--- src/rtl/mux2_arb_pkg.sv ---
// Shared types for the two-requester mux arbiter.
// State encoding and default datapath width.
package mux2_arb_pkg;

  typedef enum logic [1:0] {
    IDLE,
    OWN0,
    OWN1
  } arb_state_t;

  localparam int DEFAULT_WIDTH = 4;

endpackage

--- src/rtl/mux2_arbiter_if.sv ---
// Producer/consumer bundle around the mux arbiter.
// master = producers + consumer side, slave = arbiter.
interface mux2_arbiter_if
  import mux2_arb_pkg::*;
#(
  parameter int WIDTH = DEFAULT_WIDTH
);

  logic             req0;
  logic             req1;
  logic [WIDTH-1:0] d0_in;
  logic [WIDTH-1:0] d1_in;
  logic             gnt0;
  logic             gnt1;
  logic             sel;
  logic [WIDTH-1:0] y_out;
  logic             y_valid;
  logic             busy;

  modport master (
    output req0,
    output req1,
    output d0_in,
    output d1_in,
    input  gnt0,
    input  gnt1,
    input  sel,
    input  y_out,
    input  y_valid,
    input  busy
  );

  modport slave (
    input  req0,
    input  req1,
    input  d0_in,
    input  d1_in,
    output gnt0,
    output gnt1,
    output sel,
    output y_out,
    output y_valid,
    output busy
  );

endinterface

--- src/rtl/mux2.sv ---
// Plain 2:1 data mux shared by the arbiter.
// s=0 selects d0, s=1 selects d1.
module mux2 #(
  parameter int WIDTH = 4
) (
  input  logic [WIDTH-1:0] d0,
  input  logic [WIDTH-1:0] d1,
  input  logic             s,
  output logic [WIDTH-1:0] y
);

  assign y = s ? d1 : d0;

endmodule

--- src/rtl/mux2_arbiter.sv ---
// Round-robin owner FSM in front of mux2 with registered output.
// MUX2_ARB_BURST_LIMIT_EN caps a grant at MAX_BURST transfers.
module mux2_arbiter
  import mux2_arb_pkg::*;
#(
  parameter int WIDTH = DEFAULT_WIDTH
`ifdef MUX2_ARB_BURST_LIMIT_EN
  ,
  parameter int MAX_BURST = 4
`endif
) (
  input  logic            clk,
  input  logic            rst_n,
  mux2_arbiter_if.slave   bus
);

  arb_state_t       state_q;
  arb_state_t       state_d;
  logic             ptr_q;
  logic             ptr_d;
  logic [WIDTH-1:0] y_q;
  logic [WIDTH-1:0] y_d;
  logic             yv_q;
  logic             yv_d;
  logic             sel;
  logic             xfer;
  logic             limit_hit;
  logic [WIDTH-1:0] mux_y;

  assign sel = (state_q == OWN1);

  mux2 #(
    .WIDTH(WIDTH)
  ) u_mux (
    .d0(bus.d0_in),
    .d1(bus.d1_in),
    .s (sel),
    .y (mux_y)
  );

`ifdef MUX2_ARB_BURST_LIMIT_EN
  localparam int CW = $clog2(MAX_BURST + 1);

  logic [CW-1:0] cnt_q;
  logic [CW-1:0] cnt_d;

  assign limit_hit = (cnt_q == CW'(MAX_BURST - 1));

  always_comb begin
    cnt_d = cnt_q;
    if (state_d != state_q) begin
      cnt_d = '0;
    end else if (xfer) begin
      cnt_d = limit_hit ? '0 : cnt_q + CW'(1);
    end
  end

  always_ff @(posedge clk or negedge rst_n) begin
    if (!rst_n) begin
      cnt_q <= '0;
    end else begin
      cnt_q <= cnt_d;
    end
  end
`else
  assign limit_hit = 1'b0;
`endif

  // ptr_q=0 favours req0 when both ask from IDLE
  always_comb begin
    state_d = state_q;
    ptr_d   = ptr_q;
    y_d     = y_q;
    yv_d    = 1'b0;
    xfer    = 1'b0;
    unique case (state_q)
      IDLE: begin
        if (bus.req0 && (!bus.req1 || !ptr_q)) begin
          state_d = OWN0;
        end else if (bus.req1) begin
          state_d = OWN1;
        end
      end
      OWN0: begin
        if (bus.req0) begin
          xfer = 1'b1;
          if (limit_hit && bus.req1) begin
            state_d = OWN1;
          end
        end else begin
          state_d = bus.req1 ? OWN1 : IDLE;
        end
      end
      OWN1: begin
        if (bus.req1) begin
          xfer = 1'b1;
          if (limit_hit && bus.req0) begin
            state_d = OWN0;
          end
        end else begin
          state_d = bus.req0 ? OWN0 : IDLE;
        end
      end
      default: state_d = IDLE;
    endcase
    if (xfer) begin
      y_d  = mux_y;
      yv_d = 1'b1;
    end
    if (state_d != state_q) begin
      if (state_d == OWN0) begin
        ptr_d = 1'b1;
      end else if (state_d == OWN1) begin
        ptr_d = 1'b0;
      end
    end
  end

  always_ff @(posedge clk or negedge rst_n) begin
    if (!rst_n) begin
      state_q <= IDLE;
      ptr_q   <= 1'b0;
      y_q     <= '0;
      yv_q    <= 1'b0;
    end else begin
      state_q <= state_d;
      ptr_q   <= ptr_d;
      y_q     <= y_d;
      yv_q    <= yv_d;
    end
  end

  assign bus.gnt0    = (state_q == OWN0);
  assign bus.gnt1    = (state_q == OWN1);
  assign bus.sel     = sel;
  assign bus.y_out   = y_q;
  assign bus.y_valid = yv_q;
  assign bus.busy    = (state_q != IDLE);

endmodule

--- src/flat_wrapper.sv ---
// flat-port wrapper written by rule: the top's interface ports become plain ports
module mux2_arbiter_flat import mux2_arb_pkg::*;
#(
  parameter int WIDTH = DEFAULT_WIDTH

)
  (clk, rst_n, bus_req0, bus_req1, bus_d0_in, bus_d1_in, bus_gnt0, bus_gnt1, bus_sel, bus_y_out, bus_y_valid, bus_busy);
  mux2_arbiter_if #(.WIDTH(WIDTH)) bus_i ();
  input  logic clk;
  input  logic rst_n;
  input wire logic [$bits(bus_i.req0)-1:0] bus_req0;
  input wire logic [$bits(bus_i.req1)-1:0] bus_req1;
  input wire logic [$bits(bus_i.d0_in)-1:0] bus_d0_in;
  input wire logic [$bits(bus_i.d1_in)-1:0] bus_d1_in;
  output wire logic [$bits(bus_i.gnt0)-1:0] bus_gnt0;
  output wire logic [$bits(bus_i.gnt1)-1:0] bus_gnt1;
  output wire logic [$bits(bus_i.sel)-1:0] bus_sel;
  output wire logic [$bits(bus_i.y_out)-1:0] bus_y_out;
  output wire logic [$bits(bus_i.y_valid)-1:0] bus_y_valid;
  output wire logic [$bits(bus_i.busy)-1:0] bus_busy;
  assign bus_i.req0 = bus_req0;
  assign bus_i.req1 = bus_req1;
  assign bus_i.d0_in = bus_d0_in;
  assign bus_i.d1_in = bus_d1_in;
  assign bus_gnt0 = bus_i.gnt0;
  assign bus_gnt1 = bus_i.gnt1;
  assign bus_sel = bus_i.sel;
  assign bus_y_out = bus_i.y_out;
  assign bus_y_valid = bus_i.y_valid;
  assign bus_busy = bus_i.busy;
  mux2_arbiter #(.WIDTH(WIDTH)) u_core (.clk(clk), .rst_n(rst_n), .bus(bus_i));
endmodule
--- config.mk ---
export PLATFORM = asap7
export DESIGN_NAME = mux2_arbiter_flat
export DESIGN_NICKNAME = d
export VERILOG_FILES = /design/src/rtl/mux2_arb_pkg.sv /design/src/rtl/mux2_arbiter_if.sv /design/src/rtl/mux2.sv /design/src/rtl/mux2_arbiter.sv /design/src/flat_wrapper.sv
export SDC_FILE = /design/constraint.sdc
export NUM_CORES = 1
export LEC_CHECK = 0
export BUFFER_PORTS_ARGS = -buffer_cell BUFx4_ASAP7_75t_R
export CAP_MARGIN = 15
export CORE_MARGIN = 1.2
export CORE_UTILIZATION = 51
export CORNER = BC
export CTS_CLUSTER_DIAMETER = 50
export DETAILED_ROUTE_END_ITERATION = 12
export PLACE_DENSITY = 0.8
export SLEW_MARGIN = 20
export SYNTH_ARGS = -nofsm -noshare
export SYNTH_HDL_FRONTEND = slang
export SYNTH_HIERARCHICAL = 1
export SYNTH_MINIMUM_KEEP_SIZE = 0
export SYNTH_SLANG_ARGS = --single-unit
--- constraint.sdc ---
# times in ps, capacitances in fF
create_clock -name clk -period 240 [get_ports clk]
set_input_delay 24 -clock clk [delete_from_list [all_inputs] [get_ports clk]]
set_output_delay 24 -clock clk [all_outputs]
set_load 1 [all_outputs]
Word-level counts from Yosys, hierarchy flattened
Index checks and enable logic that the tools add are counted.
Cells by class
  add/sub/neg operators: 0
  multipliers: 0
  divide/modulo/power cells: 0
  magnitude comparators: 0
  equality and inequality tests: 5
  shift operators: 0
  muxes and demuxes: 14
  bitwise logic cells: 0
  reductions and logical operators: 8
Operators by type and width (number)
  2-to-1 mux 2 bit: 5
  2-to-1 mux 1 bit: 6
  case mux 2 bit (3 select lines): 1
  equality test 2 x 1 -> 1 bit (second input constant): 2
  equality test 2 bit (second input constant): 2
  2-to-1 mux 4 bit: 1
  nonzero test 2 bit: 2
  logical NOT 1 bit: 2
  logical NOT 2 bit: 1
  inequality test 2 bit: 1
  case mux 1 bit (2 select lines): 1
  AND reduction 2 bit: 1
  logical AND 1 bit: 1
  logical OR 1 bit: 1
Word-level totals
  flip-flop bits (word level): 8
  latch bits: 0
  memory bits (writable): 0
  memory bits (read-only): 0
  input port bits: 12
  output and inout bits: 9
  logic and storage cells: 31
  memories kept: 0

Depth between registers and ports, before layout
  word-level depth: 8
  gate-level depth with buffers: 6
  depth with buffers taken out: 6

Modules after synthesis
Netlist, hierarchy kept.
Modules (own cells, without submodules)
  mux2_arbiter: times used 1, cells an instance 63, area an instance 7.990 µm², sequential area each 3.033 µm²
  mux2: times used 1, cells an instance 9, area an instance 0.802 µm², sequential area each 0.000 µm²

Least setup slack after synthesis
Ideal clock, no wire load.
  path kind: register -> register
  start point: reg u_core.state_q[1]
  end point: reg u_core.y_q[0], in the netlist u_core/bus.y_out[0]
  library setup time: 14.9 ps
  arrival: 153.1 ps
  data required time: 225.1 ps
  path slack: 72.0 ps
  stages on the path, launching flop included: 7
  buffers on the path: 0
  period minus slack after synthesis: 168.0 ps
  cells stage by stage: DFFASRHQNx1 > INVx1 > AND2x2 > AND2x2 > AO21x2 > OR4x1 > AND4x2
Between the ends
  cells in the longest elaborated chain, start to end: 2
  elaborated cells on any way between the ends: 4
  classes of those cells: 2 x eq/ne; 2 x mux
Ends and longest elaborated chain
  from (decl): line mux2_arbiter.sv:17  | arb_state_t state_q;
  from (signal assigned): line mux2_arbiter.sv:126  | state_q <= state_d;
  equality test 2 bit
  net bus_gnt1: line flat_wrapper.sv:16  | output wire logic [$bits(bus_i.gnt1)-1:0] bus_gnt1;
  2-to-1 mux 4 bit: line mux2.sv:12  | assign y = s ? d1 : d0;
  net u_core.mux_y[0]: line mux2_arbiter.sv:28  | logic [WIDTH-1:0] mux_y;
  to (signal assigned): line mux2_arbiter.sv:128  | y_q <= y_d;
  to (decl): line mux2_arbiter.sv:21  | logic [WIDTH-1:0] y_q;
The timed path passes the listed nets, and every way through them passes these cells.
A chain may end at the register's enable or synchronous reset.

Worst setup path in the final report
  start point: reg u_core.state_q[0]
  end point: out bus_gnt0
Between the ends
  cells in the longest elaborated chain, start to end: 1
Ends and longest elaborated chain
  equality test 2 x 1 -> 1 bit: line mux2_arbiter.sv:133  | assign bus.gnt0 = (state_q == OWN0);
  to (decl): line flat_wrapper.sv:15  | output wire logic [$bits(bus_i.gnt0)-1:0] bus_gnt0;
No other way between the ends.

==> qor.csv <==
metric,value,unit
Die X,6.55,µm
Setup crit end,bus_gnt0,
clock sink total,8,
Reg-to-Reg Start,u_core/state_q[1],
wire length on M4,25,µm
Final setup viols,0,
# Max-Cap Violations,0,
vias in the first global route,710,
Yosys cell types,20,
clk root buf,BUFx2,
post-CTS setup repair buffer count,0,
"flops & latches, synth",8,
Worst Path Max Fanout,17,
DR pass1 iterations,2,
RSZ-0062 raised after global routing,false,
"most common cell after layout, fill and taps aside",BUFx4,
DRC violations left,0,
"Core Util, Final",75.9,%
Worst Skew,1.65,ps
RR Endpoint,u_core/bus.y_out[0],
die area,42.9,µm²
drt via density,5.63,
Leakage,6.68,nW
WP buf/inv,3,
Starting Density,56.7,%
critical path startpoint category,flop,
latest clock arrival within the worst-skew pair,28,ps
most frequent cells in the layout,"BUFx4 (20), AND2x2 (10), INVx1 (9)",
setup_tns,0,ps
synth warn,34,
worst setup path class,reg -> out,
Post-Place Cell Area,11.5,µm²
CTS tree,built,
"Reg clk slew, reported paths",13,ps
largest net degree at the start of global routing,18,
flop-to-flop setup slack,72,ps
Layout area overhead,34.0,%
GRT Overall Usage,5.63,%
Crit-path slowest cell,DFFASRHQNx1,
Tcrit/Tclk final,75.7,%
"CP delay by family, top",buffers and inverters,
crit-path max cell delay,44,ps
Final #Nets,114,
PD cells,20600,nW/µm²
fmax,5.51,GHz
Hold Fails Final Rpt,0,
post-route cell area,11.8,µm²
Required @ worst endpoint,216,ps
WL per Instance,1.44,µm
"Remaining Overflow, GRT",0,
synth top area cells,"DFFASRHQNx1 (34%), AND2x2 (10%), OR3x1 (8.0%)",
run status,completed,
Post-DRT Antenna Nets,0,
Yosys top cell by area,DFFASRHQNx1,
Final Routed Wirelength,184,µm
Chip Height,6.55,µm
first-pass GRT wire length,300,µm
pins over their slew limit,0,
Synth Instances,72,
Resize count post-CTS,0,
post-synthesis sequential area ratio,34.5,%
Arrival @ worst endpoint,158,ps
drt initial violations,6,
DR vias,721,
Hold WC Path Type,in -> async,
# diodes,0,
CTS buffer count,3,
CP startpoint,u_core/state_q[0],
M3 Wirelength,80,µm
worst-path cell chain,BUFx3 -> INVx2 -> AND2x2 -> BUFx4,
worst-margin pin slew,38.8,ps
CTS H-tree lvls,1,
I/O Buffers,20,
R2R cell count,6,
Yosys top cell area share,34.5,%
Peak VDD IR,4450,µV
Mean Syn Cell Area,0.122,µm²
Post-DP HPWL,148,µm
FP Rows,14,
M2 wire length,70,µm
clock buffer depth,2,
Mapped Area,8.79,µm²
Crit path depth,4,
Routability Congestion,0.500,
crit end category,output pin,
Core Area,15.5,µm²
I/O Pins,21,
share of cells above drive strength 1,45.0,%
relative slew slack,87.9,%
final period demand of the worst path,182,ps
==> timing repair <==
item / CTS / global route
hold buffers: 1 / 0
endpoints found under the hold margin: 8 / 0
endpoints found under the setup margin: 0 / 0
==> cell usage after synthesis <==
library cell	instances
AND4x2	1
OR4x1	4
AND4x1	3
AO21x1	5
TIEHIx1	1
DFFASRHQNx1	8
BUFx3	1
AO22x1	2
AO221x1	1
INVx1	9
INVx2	1
OA21x2	2
NAND2x1	7
BUFx6f	1
OR3x1	8
BUFx12f	1
BUFx2	2
NAND2x2	1
AO21x2	4
AND2x2	10
==> routing by layer <==
metal  global-route usage [%]  part of all wire [%]  vias to the layer above
M7                          0                     0                        -
M6                          0                     0                        0
M1                          -                     -                      290
M5                       2.97                   3.8                        0
M2                       11.2                    38                      376
M3                       10.0                    43                       47
M4                       3.70                    14                        8
==> cell type report <==
cell class | count | area (µm²)
fillers | 91 | 3.73
well taps | 28 | 0.816
clock buffers | 3 | 0.219
repair buffers | 23 | 2.29
flip-flops and latches | 8 | 3.03
multi-input cells | 48 | 4.62
tie cells | 8 | 0.350
inverters | 10 | 0.452
==> stage by stage <==
step	std cells	hold WS [ps]	worst slack, ps	power (W)
5_1_grt	128	5.33	53.1	0.000252
3_5_place_dp	124	29.9	75.5	0.000210
3_3_place_gp	124	29.9	78.7	0.000208
4_1_cts	128	5.56	58.4	0.000243
6_report	128	5.32	58.4	0.000243
2_1_floorplan	79	7.10	72.0	0.000172
==> worst min-delay path by stage <==
| stage | endpoint | slack (ps) | startpoint |
|---|---|---|---|
| final | u_core/state_q[1] | 5 | rst_n |
| after CTS | u_core/bus.y_out[2] | 6 | rst_n |
| after global placement | u_core/bus.y_out[2] | 30 | rst_n |
| after global routing | u_core/bus.y_out[2] | 5 | rst_n |
| after detailed placement | u_core/bus.y_out[2] | 30 | rst_n |
| after floorplan | u_core/bus.y_out[0] | 7 | rst_n |
==> report_power, final <==
group	switching (W)	leakage (nW)	internal [W]
Sequential	0.0000129	0.951	0.0000687
Clock	0.0000182	0.130	0.0000168
Combinational	0.0000529	5.59	0.0000738
==> cell families after synthesis <==
group	synth area share [%]
flip-flops	34.5
other	0.498
AO/OA/AOI/OAI	16.6
buffers and inverters	12.4
AND/OR/NAND/NOR	36.0
==> state kept, by name, summed over array words and instances (netlist names) <==
| register | flops |
|---|---|
| u_core/ptr_q | 1 |
| u_core/bus.y_valid | 1 |
| u_core/state_q | 2 |
| u_core/bus.y_out | 4 |
Note: power is estimated with default switching activity, not from simulation.
